==> src/rtl/pipe_ctrl_pkg.sv <==
// Shared constants for the pipeline controller: stop codes, exception codes
// and FSM states.
package pipe_ctrl_pkg;

   typedef enum logic {
      RUN   = 1'b0,
      DRAIN = 1'b1
   } state_t;

   localparam logic Stop   = 1'b1;
   localparam logic NoStop = 1'b0;

   localparam logic [5:0] STOP_NONE  = 6'b000000;
   localparam logic [5:0] STOP_IF    = 6'b000011;
   localparam logic [5:0] STOP_ID    = 6'b000111;
   localparam logic [5:0] STOP_EX    = 6'b001111;
   localparam logic [5:0] STOP_MEM   = 6'b011111;
   localparam logic [5:0] STOP_DRAIN = 6'b111111;

   localparam logic [31:0] DEF_ERET_TYPE  = 32'h0000_000e;
   localparam logic [31:0] DEF_EXC_VECTOR = 32'h0000_0020;

   // Later stages win; a MEM stall leaves WB running so mem_wb takes a bubble.
   function automatic logic [5:0] stall_code(input logic req_if, input logic req_id,
                                             input logic req_ex, input logic req_mem);
      logic [5:0] code;
      code = STOP_NONE;
      if (req_mem)     code = STOP_MEM;
      else if (req_ex) code = STOP_EX;
      else if (req_id) code = STOP_ID;
      else if (req_if) code = STOP_IF;
      return code;
   endfunction

endpackage

==> src/rtl/pipe_ctrl_stall_mon.sv <==
// Debug stall monitor: saturating total stall count plus a consecutive-stall
// watchdog with a sticky timeout flag.
module ctrl_stall_mon
   import pipe_ctrl_pkg::*;
#(
   parameter int unsigned CNT_W     = 32,
   parameter logic [15:0] MAX_STALL = 16'd1024
) (
   input  logic             clk,
   input  logic             rst_n,
   input  logic             i_stop0,
   input  logic             i_flush,
   output logic [CNT_W-1:0] o_stall_cycles,
   output logic             o_stall_timeout
);

   logic [CNT_W-1:0] r_cycles;
   logic [15:0]      r_cons;
   logic             r_timeout;
   logic             w_stalled;
   logic [15:0]      w_cons_nxt;

   assign w_stalled  = (i_stop0 == Stop) && (i_flush == NoStop);
   assign w_cons_nxt = (r_cons == MAX_STALL) ? r_cons : r_cons + 16'd1;

   always_ff @(posedge clk) begin
      if (!rst_n) begin
         r_cycles  <= '0;
         r_cons    <= '0;
         r_timeout <= 1'b0;
      end else begin
         if (i_stop0 && !(&r_cycles))
            r_cycles <= r_cycles + CNT_W'(1);
         if (w_stalled) begin
            r_cons <= w_cons_nxt;
            if (w_cons_nxt == MAX_STALL)
               r_timeout <= 1'b1;
         end else begin
            r_cons <= '0;
         end
      end
   end

   assign o_stall_cycles  = r_cycles;
   assign o_stall_timeout = r_timeout;

endmodule

==> src/rtl/pipe_ctrl.sv <==
// Central pipeline controller: stall merge, exception/ERET flush sequencing
// with data-bus drain, and stall debug counters.
module pipe_ctrl
   import pipe_ctrl_pkg::*;
#(
   parameter logic [31:0] EXC_VECTOR = DEF_EXC_VECTOR,
   parameter logic [31:0] ERET_TYPE  = DEF_ERET_TYPE,
   parameter logic [15:0] MAX_STALL  = 16'd1024,
   parameter int unsigned CNT_W      = 32
) (
   input  logic             clk,
   input  logic             rst_n,
   input  logic             stallreq_if,
   input  logic             stallreq_id,
   input  logic             stallreq_ex,
   input  logic             stallreq_mem,
   input  logic [31:0]      excepttype_i,
   input  logic [31:0]      cp0_epc_i,
   input  logic             dbus_busy_i,
   output logic [5:0]       stop,
   output logic             flush,
   output logic [31:0]      new_pc,
   output logic [CNT_W-1:0] stall_cycles,
   output logic             stall_timeout
);

   state_t      r_state;
   state_t      w_state_nxt;
   logic [31:0] r_exc;
   logic [31:0] r_epc;
   logic        w_exc;

   assign w_exc = (excepttype_i != '0);

   always_ff @(posedge clk) begin
      if (!rst_n) r_state <= RUN;
      else        r_state <= w_state_nxt;
   end

   always_comb begin
      w_state_nxt = r_state;
      case (r_state)
         RUN:     if (w_exc && dbus_busy_i) w_state_nxt = DRAIN;
         DRAIN:   if (!dbus_busy_i)         w_state_nxt = RUN;
         default: w_state_nxt = RUN;
      endcase
   end

   // Exception captured on DRAIN entry; EPC may move while the bus drains.
   always_ff @(posedge clk) begin
      if (!rst_n) begin
         r_exc <= '0;
         r_epc <= '0;
      end else if (r_state == RUN && w_exc && dbus_busy_i) begin
         r_exc <= excepttype_i;
         r_epc <= cp0_epc_i;
      end
   end

   always_comb begin
      stop   = STOP_NONE;
      flush  = 1'b0;
      new_pc = '0;
      if (rst_n) begin
         case (r_state)
            RUN: begin
               if (w_exc) begin
                  if (dbus_busy_i) begin
                     stop = STOP_DRAIN;
                  end else begin
                     flush  = 1'b1;
                     new_pc = (excepttype_i == ERET_TYPE) ? cp0_epc_i : EXC_VECTOR;
                  end
               end else begin
                  stop = stall_code(stallreq_if, stallreq_id, stallreq_ex, stallreq_mem);
               end
            end
            DRAIN: begin
               if (dbus_busy_i) begin
                  stop = STOP_DRAIN;
               end else begin
                  flush  = 1'b1;
                  new_pc = (r_exc == ERET_TYPE) ? r_epc : EXC_VECTOR;
               end
            end
            default: ;
         endcase
      end
   end

   ctrl_stall_mon #(
      .CNT_W     (CNT_W),
      .MAX_STALL (MAX_STALL)
   ) u_stall_mon (
      .clk             (clk),
      .rst_n           (rst_n),
      .i_stop0         (stop[0]),
      .i_flush         (flush),
      .o_stall_cycles  (stall_cycles),
      .o_stall_timeout (stall_timeout)
   );

endmodule
==> config.mk <==
export PLATFORM = ihp-sg13g2
export DESIGN_NAME = pipe_ctrl
export DESIGN_NICKNAME = d
export VERILOG_FILES = /design/src/rtl/pipe_ctrl_pkg.sv /design/src/rtl/pipe_ctrl_stall_mon.sv /design/src/rtl/pipe_ctrl.sv
export SDC_FILE = /design/constraint.sdc
export NUM_CORES = 1
export LEC_CHECK = 0
export ABC_AREA = 1
export BUFFER_PORTS_ARGS = -buffer_cell sg13g2_buf_4
export CAP_MARGIN = 10
export CORE_ASPECT_RATIO = 1.25
export CORE_MARGIN = 17
export CORE_UTILIZATION = 30
export DETAILED_ROUTE_END_ITERATION = 10
export PLACE_DENSITY = 0.51
export SLEW_MARGIN = 10
export SYNTH_ARGS = -nofsm -noshare
export SYNTH_HDL_FRONTEND = slang
export SYNTH_SLANG_ARGS = --single-unit
==> constraint.sdc <==
create_clock -name clk -period 1.79 [get_ports clk]
set_input_delay 0.179 -clock clk [delete_from_list [all_inputs] [get_ports clk]]
set_output_delay 0.179 -clock clk [all_outputs]
set_load 0.03 [all_outputs]
# Word-level counts from Yosys, hierarchy flattened
# Cells that the tools add are included.
# classes
addsub	2
n_reduce_logical	10
order_cmp	0
bitwise	2
mul	0
n_shift	0
eq_ne	4
n_div	0
muxes	23
# op_table
operator	n
32-bit two-way mux	6
32-bit by 4-bit == test with 1-bit output, second input constant	2
32-bit case mux with 2 select lines	1
32-bit by 1-bit adder with 32-bit output, second input constant	1
16-bit by 11-bit == test with 1-bit output, second input constant	2
32-bit AND reduction	1
32-bit nonzero test	1
6-bit two-way mux	3
16-bit by 1-bit adder with 16-bit output, second input constant	1
16-bit two-way mux	1
6-bit case mux with 2 select lines	1
1-bit logical AND	5
1-bit two-way mux	5
5-bit two-way mux	1
4-bit two-way mux	1
1-bit case mux with 2 select lines	2
2-bit AND reduction	2
3-bit two-way mux	1
2-bit two-way mux	1
1-bit inverter	2
1-bit zero test	1
# word_totals
latch_bits	0
in_bits	71
mem_bits_ro	0
mem_count	0
wordCells	47
out_inout_bits	72
register_bits	114
ramBits	0

# Logic depth before layout (Yosys ltp)
# Gate-level depths: netlist of run 1.
# depth
depth_word	9
ltp_mapped	17

# By module
# A second synthesis of run 1 with hierarchy kept.
# unflattened
cells_unflattened	799
area_unflattened_um2	12040.4
# modules_own_cells
mod	n_inst	seq_area_each_um2	cells_per_inst	area_each_um2
pipe_ctrl	1	3184.3	467	7203.2
ctrl_stall_mon	1	2400.5	332	4837.2

# Least setup slack after synthesis of run 1
# No wires, ideal clock.
# synth_path
path_type	flip-flop to flip-flop
startpoint	reg u_stall_mon.r_cycles[1] (netlist: u_stall_mon.o_stall_cycles[1])
endpoint	reg u_stall_mon.r_cycles[1] (netlist: u_stall_mon.o_stall_cycles[1])
n_path_buf	1
stages_incl_launch_ff	13
setup_time_ps	119
path_slack_ps	84
required_time_ps	1671
arrival_time_ps	1587
path_cell_list	dfrbpq_1 nand2_2 nor2_2 nand3_1 nor4_1 nand4_1 nor3_2 nand4_1 nand2_2 buf_8 nor2b_1 nor2_1 nor2_1
# synth_via
elab_chain_len	3
elab_cells_between_ends	4
classes_between	add/sub (1); reduce/logical (3)
# synth_rtl
element	line	rtl
start, declared	pipe_ctrl_stall_mon.sv:17	logic [CNT_W-1:0] r_cycles;
start signal, assigned	pipe_ctrl_stall_mon.sv:33	r_cycles <= r_cycles + CNT_W'(1);
parallel branches: the longest is 3 deep, another holds 32-bit by 1-bit adder with 32-bit output	-	
# Several ways; the timed one is not identified.
# A chain may end at the register's enable or synchronous reset.

# Final worst setup path of run 1
# layout_path
startpoint	reg r_exc[21]
endpoint	out new_pc[17]
# layout_via
elab_chain_len	5
# layout_rtl
element	line	rtl
start, declared	pipe_ctrl.sv:29	logic [31:0] r_exc;
start signal, assigned	pipe_ctrl.sv:55	r_exc <= excepttype_i;
32-bit by 4-bit == test with 1-bit output	pipe_ctrl.sv:83	new_pc = (r_exc == ERET_TYPE) ? r_epc : EXC_VECTOR;
32-bit two-way mux	pipe_ctrl.sv:83	
32-bit two-way mux	pipe_ctrl.sv:79	if (dbus_busy_i) begin
32-bit case mux with 2 select lines	pipe_ctrl.sv:65	case (r_state)
32-bit two-way mux	pipe_ctrl.sv:64	if (rst_n) begin
end, declared	pipe_ctrl.sv:22	output logic [31:0] new_pc,
# Every way passes these cells.

==> results.toml, run 1 <==
[status]
status = "complete, but fails checks"
violations = "max-fanout violations, negative setup slack"

[detailed_routing]
vias = 5701
routed_wl_um = 23900
antenna_left = 0
firstDrtPassIters = 4
drc = 0
first_iter_violations = 172
viasPerCell = 4.95
routedWlPerCell_um = 20.8

[logic_synthesis]
syn-cell-area_um2 = 10800
synth.area.top_cells = "dfrbpq_1 51%, nor2_1 8.1%, a21oi_1 6.0%"
syn_inst = 752
yosysUniqueCellTypes = 27
yosysWarnings = 1
synth-main-ff-cell = "dfrbpq_1"
yosys.area.top_type = "dfrbpq_1"
yosysTopAreaCellShare = 0.515
yosysMostFrequentCell = "nor2_1"
synth_common_cells = "121 x nor2_1, 114 x dfrbpq_1, 108 x inv_1, 72 x a21oi_1, 71 x o21ai_1"
synth-seq-cells = 114
ys_seq_area_frac = 0.515
avgSynthCellArea_um2 = 14.4

[timing]
finalWorstSetupSlack_ns = -0.138
max_freq_ghz = 0.519
max_slew_margin = 0.860
tightest_slew_ns = 0.351
slew_violations = 0
fin_crit_sh = 1.08
drv_fanout = 1
hold_viol = 0
skew_ns = 0.00588
grt_setup_unrepaired = "yes"
finalCriticalPeriod_ns = 1.93
setup_viol = 31

[floorplanning]
die_area_um2 = 50300
start_util = 0.308
die_x_um = 204
boundaryPins = 143
tapCellCount = 0
die_h_um = 247
core.rowCount = 55
coreArea_um2 = 35200

[global_route]
grt_max_degree = 17
overflow = 0
grt_pass1_vias = 5904
grt_use_total = 0.0633
antenna_found_initial = 0
grt_pass1_wl_um = 36800

[placed_design]
place_ws_ns = -0.0679
post-dp-hpwl_um = 18600
portBuffers = 142
gp_congestion = 0.550

[flow_run]
drv_cap = 0

[final_layout]
final_net_count = 1211
insertedDiodeCount = 0
multi_input_area_um2 = 4640
synthToLayoutAreaGrowth_pct = 53.6
fillCellCount = 2145
drive_gt1_frac = 0.283
register_area_um2 = 5600

[clock_network]
clock-root-buffer = "buf_8"
clockBufferDepth = 3
clock-sinks = 114
clkLatencyLatePin_ns = 0.37
h-tree-depth = 5
cts_tree = "built"
clkTransAtPathRegs_ns = 0.02
cts_buffers = 49

[worst_setup_path]
start_kind = "flip-flop"
critPathArrivalTime_ns = 1.75
crit_path_max_fanout = 4
path_class = "flip-flop to output port"
cp.required_ns = 1.61
endpoint_kind = "output port"

[pwr]
max-vdd-ir-drop_mv = 8.87
power_mw = 7.74
p_per_area_nw_per_um2 = 464
p_leak_nw = 1280

[min_path]
hold_path.class = "input pin to flip-flop"
-- path summary, 6_finish.rpt --
kind	startpoint	endpoint	slack, ns	cells past startpoint
hold reg to reg	r_exc[19]	r_exc[19]	0.28	2
setup reg to reg	u_stall_mon.o_stall_cycles[3]	u_stall_mon.o_stall_cycles[30]	0.03	14
hold / removal	excepttype_i[24]	r_exc[24]	0.02	3
setup / recovery	r_exc[21]	new_pc[17]	-0.14	11
-- critical path, cell delays in order (launching register included) --
cell      delay [ns]
dfrbpq_1        0.17
inv_2           0.03
nand4_1         0.17
nor4_2          0.17
buf_2           0.12
and4_1          0.15
and2_2          0.13
buf_8           0.10
buf_8           0.07
a22oi_1         0.06
nor2_1          0.07
buf_4           0.12
-- cell usage in the layout (no fill, tap or decap), types with 31 or more instances in the layout --
cell type  instances
dfrbpq_1         108
a22oi_1           31
tiehi            114
a21oi_1           67
inv_1            117
buf_4            140
buf_1             91
nand2_1           47
buf_8             53
nor2_2            39
o21ai_1           71
nor2_1            85
-- layout make-up --
cell class,instances,share of cell area
clock inverter,14,0.00457
multi-input combinational,484,0.279
inverter,109,0.0363
clock buffer,49,0.0903
timing repair buffer,268,0.205
sequential,114,0.336
tie,114,0.0496
-- power by group --
part / internal (mW) / switching (mW)
Combinational: 0.191 / 0.233
Clock: 2.67 / 1.03
Sequential: 3.58 / 0.0294
-- cells by family after synthesis --
group                  count (synthesis)  synth area share
AO/OA/AOI/OAI                        174             0.151
XOR/XNOR                              11            0.0147
buffers and inverters                153            0.0873
flip-flops                           114             0.515
other                                  1          0.000669
AND/OR/NAND/NOR                      299             0.232
-- through the flow --
| step | util | hold slack [ns] | setup TNS (ns) | cell area [um^2] | instances |
|---|---|---|---|---|---|
| 3_3_place_gp | 0.402 | 0.277 | -0.0221 | 14200 | 1054 |
| 6_report | 0.473 | 0.0216 | -3.63 | 16700 | 1152 |
| 4_1_cts | 0.452 | 0.000939 | -3.05 | 15900 | 1124 |
| 3_5_place_dp | 0.402 | 0.280 | -1.10 | 14200 | 1054 |
| 2_1_floorplan | - | 0.266 | 0 | 11700 | 865 |
| 5_1_grt | 0.473 | 0.00206 | -10.86 | 16700 | 1152 |
-- state kept, by name (all words and copies together), names as in the netlist --
| signal | count |
|---|---|
| u_stall_mon.o_stall_timeout | 1 |
| u_stall_mon.o_stall_cycles | 32 |
| r_exc | 32 |
| u_stall_mon.r_cons | 16 |
| r_state | 1 |
| r_epc | 32 |
-- layer usage --
metal   up-vias  wire length, um  track usage
Metal5        -                0            0
Metal4        0               96            0
Metal3       22            10600        0.104
Metal2     2441            13200        0.155
Metal1     3238                -            -
-- timing repair --
item | 4_1_cts | 5_1_grt
setup buffers | 4 | 29
gates resized for setup | 13 | 102
cloned | 0 | 0
setup endpoints to repair | 33 | 65
hold buffers | 3 | 0
hold endpoints to repair | 3 | 0
pin swaps | 5 | 47
No activity file was read; power rests on OpenSTA's default activity.
==> inputs of run 2 (changes only) <==
--- a/config.mk
+++ b/config.mk
@@ -12,6 +12,7 @@
 export CORE_MARGIN = 17
 export CORE_UTILIZATION = 30
 export DETAILED_ROUTE_END_ITERATION = 10
+export GPL_TIMING_DRIVEN = 0
 export PLACE_DENSITY = 0.51
 export SLEW_MARGIN = 10
 export SYNTH_ARGS = -nofsm -noshare
==> run 2 against run 1 <==
The flow still finishes with violations (max-fanout violations, negative setup slack); combinational power grew 5.7%; first-iteration DRC count increased by 41%; power rose by 0.66%; flip-flop and latch count stayed put; register-to-register slack improved by 0.06 ns; sequential power about the same; cell area up 0.39%; final cell count is 1.4% higher; via count rose by 3.7%; count of clock-buffer cells in the layout unchanged; critical path depth decreased by 1; utilization up 0.19 points; critical endpoint is now new_pc[16]; largest cell class unchanged.
==> results.toml, run 2 (synthesis gave the netlist of run 1 again) <==
[status]
status = "complete, but fails checks"
violations = "max-fanout violations, negative setup slack"

[global_route]
grt_pass1_vias = 6097
busiest_layer = "Metal2"
overflow = 0
metal2_usage = 0.182
gr-usage-metal3 = 0.115
gr-usage-metal4 = 0.00210
grt_max_degree = 17
grt_pass1_wl_um = 41400
grt_use_total = 0.0729
antenna_found_initial = 0

[detailed_routing]
antenna_left = 0
routedWlPerCell_um = 23.3
routed_wl_um = 27200
first_iter_violations = 242
viasPerCell = 5.06
vias = 5911
firstDrtPassIters = 4
drc = 0

[final_layout]
mostFrequentLayoutCells = "140 x buf_4, 117 x inv_1, 114 x tiehi"
drive_gt1_frac = 0.257
insertedDiodeCount = 0
fillCellCount = 2185
synthToLayoutAreaGrowth_pct = 54.2
final_net_count = 1227
fin_cells = 1168
mostFrequentLayoutCell = "buf_4"

[worst_setup_path]
path_class = "flip-flop to output port"
crit_path_max_fanout = 8
critPathArrivalTime_ns = 1.76
endpoint_kind = "output port"
reg2reg_slack_ns = 0.09
start_kind = "flip-flop"
cp.required_ns = 1.61

[placed_design]
post-dp-hpwl_um = 20700
dp.cells = 1043
portBuffers = 141
gp_congestion = 0.542

[floorplanning]
die_x_um = 204
die_h_um = 247
boundaryPins = 143
start_util = 0.308
coreArea_um2 = 35200
tapCellCount = 0
die_area_um2 = 50300
core.rowCount = 55

[timing]
max_slew_margin = 0.900
fin_crit_sh = 1.08
slew_violations = 0
fin_hold_ws_ns = 0.0229
finalWorstSetupSlack_ns = -0.146
tightest_slew_ns = 0.252
skew_ns = 0.00431
max_freq_ghz = 0.517
grt_setup_unrepaired = "yes"
drv_fanout = 1
finalCriticalPeriod_ns = 1.94
hold_viol = 0
setup_viol = 31

[min_path]
hold_path.class = "input pin to flip-flop"

[clock_network]
clock-root-buffer = "buf_8"
clkTransAtPathRegs_ns = 0.02
h-tree-depth = 5
cts_tree = "built"
clockBufferDepth = 3
cts_buffers = 49
clock-sinks = 114
clkLatencyLatePin_ns = 0.37

[pwr]
max-vdd-ir-drop_mv = 24.0
p_per_area_nw_per_um2 = 465
p_leak_nw = 1260

[flow_run]
drv_cap = 0
-- run 2: cell types whose count changed in the layout (fill, tap and decap cells not counted), sizes merged --
cell         change
buf              +8
dlygate4sd3      +8
-- run 2: per-layer routing --
layer,part of all wire,wire length (um)
Metal3,0.43,11800
Metal5,0,0
Metal2,0.55,14800
Metal4,0.021,566
-- run 2: repair_timing --
action | in CTS | in global routing
pin swaps | 30 | 42
setup buffers | 29 | 26
endpoints found under the setup margin | 74 | 78
endpoints found under the hold margin | 7 | 4
hold buffers | 7 | 4
resized for setup | 54 | 62
-- run 2: cell type report --
type                            instances  area, um^2  area share
Buffer                                 42         372      0.0222
Clock buffer                           49        1500      0.0899
Clock inverter                         14        76.2     0.00455
Inverter                              109         604      0.0361
Multi-Input combinational cell        484        4550       0.272
Sequential cell                       114        5600       0.334
Tie cell                              114         827      0.0495
Timing Repair Buffer                  242        3200       0.192
-- run 2: where the power goes --
group	internal [mW]	switching, mW
registers	3.58	0.0276
clock network	2.67	1.06
logic	0.196	0.251
-- run 2: final timing paths --
kind | start | endpoint | cells past startpoint
worst max-delay path | r_exc[19] | new_pc[16] | 10
worst min-delay path | cp0_epc_i[27] | r_epc[27] | 3
worst max register to register | u_stall_mon.o_stall_cycles[0] | u_stall_mon.o_stall_cycles[26] | 16
worst min register to register | r_exc[20] | r_exc[20] | 2
-- run 2: critical path, stage by stage (launching register included) --
cell and delay (ns):
dfrbpq_1 0.17, inv_2 0.03, nand4_1 0.18, nor4_2 0.18, and4_1 0.18, and2_2 0.17, buf_8 0.11, buf_16 0.07
a22oi_1 0.08, nor2_1 0.08, buf_4 0.13
-- run 2: through the flow --
| step | util | area [um^2] | setup WS [ns] | total power, mW | TNS [ns] |
|---|---|---|---|---|---|
| after CTS | 0.461 | 16200 | -0.194 | 7.82 | -4.70 |
| final | 0.475 | 16700 | -0.146 | 7.79 | -3.29 |
| after detailed placement | 0.397 | 14000 | -0.577 | 4.04 | -33.29 |
| after global routing | 0.475 | 16700 | -0.314 | 8.06 | -9.44 |
| after floorplan | - | 11700 | 0.0840 | 3.83 | 0 |
| after global placement | 0.389 | 13700 | -0.426 | 4.01 | -21.93 |
==> inputs of run 3 (changes only) <==
--- a/config.mk
+++ b/config.mk
@@ -6,14 +6,14 @@
 export NUM_CORES = 1
 export LEC_CHECK = 0
 export ABC_AREA = 1
-export BUFFER_PORTS_ARGS = -buffer_cell sg13g2_buf_4
 export CAP_MARGIN = 10
 export CORE_ASPECT_RATIO = 1.25
 export CORE_MARGIN = 17
 export CORE_UTILIZATION = 30
 export DETAILED_ROUTE_END_ITERATION = 10
+export DONT_BUFFER_PORTS = 1
 export GPL_TIMING_DRIVEN = 0
-export PLACE_DENSITY = 0.51
+export PLACE_DENSITY = 0.47
 export SLEW_MARGIN = 10
 export SYNTH_ARGS = -nofsm -noshare
 export SYNTH_HDL_FRONTEND = slang
==> run 3 against run 2 <==
The flow still finishes with violations (max-fanout violations, negative setup slack); worst setup slack improved by 0.037 ns; via count down 2.2%; fmax grew 2.0%; flip-flop and latch count stayed put; register-to-register slack lost 0.13 ns; sequential share of layout area is 1.7 points higher; cell area down 4.7%; clock power about the same; die area unchanged; global-route usage up 0.089 points; highest routed layer unchanged.
==> results.toml, run 3 (synthesis gave the netlist of run 1 again) <==
[status]
status = "complete, but fails checks"
violations = "max-fanout violations, negative setup slack"

[global_route]
antenna_found_initial = 0
overflow = 0
grt_use_total = 0.0737
grt_pass1_wl_um = 41800
grt_pass1_vias = 5989
grt_max_degree = 17

[floorplanning]
start_util = 0.308
boundaryPins = 143
die_h_um = 247
die_x_um = 204
core.rowCount = 55
tapCellCount = 0
die_area_um2 = 50300
coreArea_um2 = 35200

[timing]
tightest_slew_ns = 0.356
drv_fanout = 1
fin_hold_ws_ns = 0.0533
tns_ns = -2.68
skew_ns = 0.00551
setup_viol = 37
fin_crit_sh = 1.06
finalWorstSetupSlack_ns = -0.109
grt_setup_unrepaired = "yes"
max_freq_ghz = 0.527
hold_viol = 0
finalCriticalPeriod_ns = 1.90
slew_violations = 0
max_slew_margin = 0.858

[detailed_routing]
viasPerCell = 5.28
routed.top_layer = "Metal4"
wl_metal2_um = 15100
vias = 5779
wl_metal4_um = 829
routedWlPerCell_um = 25.2
routed_wl_um = 27600
wl_metal3_um = 11600
drc = 0
antenna_left = 0
firstDrtPassIters = 4
first_iter_violations = 276

[pwr]
power_mw = 7.77
p_leak_nw = 1310
p_per_area_nw_per_um2 = 488
max-vdd-ir-drop_mv = 9.35

[min_path]
min_delay_worst_endpoint = "r_state"
hold_depth = 3
hp-start = "dbus_busy_i"
hold_path.class = "input pin to flip-flop"

[worst_setup_path]
r2r.worst_path.cells = 17
crit_path_max_fanout = 8
r2r-start = "u_stall_mon.o_stall_cycles[0]"
reg2reg_slack_ns = -0.04
cp.required_ns = 1.61
cp-startpoint = "r_exc[23]"
endpoint_kind = "output port"
critPathArrivalTime_ns = 1.72
r2r-end = "u_stall_mon.o_stall_cycles[18]"
start_kind = "flip-flop"
path_class = "flip-flop to output port"

[clock_network]
h-tree-depth = 5
clkLatencyLatePin_ns = 0.37
clkTransAtPathRegs_ns = 0.02
clock-sinks = 114
clockBufferDepth = 3
cts_buffers = 49
clock-root-buffer = "buf_8"
cts_tree = "built"

[placed_design]
place_area_um2 = 11900
post-dp-hpwl_um = 20300
gp_congestion = 0.542
portBuffers = 0

[final_layout]
synthToLayoutAreaGrowth_pct = 46.9
final_core_util = 0.452
finalInstanceArea_um2 = 15900
insertedDiodeCount = 0
mostFrequentLayoutCells = "115 x inv_1, 114 x tiehi, 112 x buf_1"
mostFrequentLayoutCell = "inv_1"
final_net_count = 1153
drive_gt1_frac = 0.202

[flow_run]
drv_cap = 0
==> run 3: changes by cell type in the layout (fill, tap and decap cells not counted), sizes merged <==
cell and delta:
buf -127, dlygate4sd3 +53
==> run 3: final cells by class <==
type | count | area [um^2]
Sequential cell | 114 | 5600
Timing Repair Buffer | 168 | 2150
Clock buffer | 49 | 1500
Clock inverter | 14 | 76.2
Inverter | 109 | 608
Fill cell | 2139 | 19300
Tie cell | 114 | 827
Buffer | 42 | 396
Multi-Input combinational cell | 484 | 4780
==> run 3: worst max-delay path by stage <==
| stage | to | slack (ns) | depth (start not counted) |
|---|---|---|---|
| 4_1_cts | new_pc[7] | -0.17 | 9 |
| 3_3_place_gp | u_stall_mon.o_stall_cycles[1] | -0.48 | 12 |
| 5_1_grt | new_pc[7] | -0.25 | 9 |
| 3_5_place_dp | u_stall_mon.o_stall_cycles[11] | -0.72 | 13 |
| 6_report | new_pc[17] | -0.11 | 9 |
| 2_1_floorplan | u_stall_mon.o_stall_cycles[1] | 0.08 | 12 |
==> run 3: timing repair <==
action	4_1_cts	5_1_grt
cloned	0	0
gates resized for setup	119	59
hold endpoints to repair	64	0
setup endpoints to repair	73	80
setup buffers	48	27
hold buffers	64	0
pin swaps	42	59
==> run 3: metal layers <==
layer,GRT usage,up-vias
Metal1,-,3111
Metal2,0.188,2568
Metal3,0.113,100
Metal4,0.00254,0
Metal5,0,-
==> run 3: metrics by stage <==
| stage | setup slack, ns | instances |
|---|---|---|
| floorplan | 0.0840 | 865 |
| global placement | -0.482 | 865 |
| detailed placement | -0.721 | 902 |
| CTS | -0.167 | 1076 |
| global route | -0.254 | 1094 |
| finish | -0.109 | 1094 |
==> run 3: worst max-delay path: stages, from the launching register on <==
cell	delay [ns]
dfrbpq_1	0.16
inv_1	0.04
nand4_1	0.15
nor4_2	0.21
and4_1	0.19
and2_2	0.18
buf_8	0.11
buf_16	0.07
a22oi_1	0.07
nor2_2	0.17
==> run 3: power breakdown <==
group	switching, mW	internal (mW)	total, mW
clock	1.07	2.67	3.74
combinational	0.239	0.186	0.425
sequential	0.0316	3.58	3.61
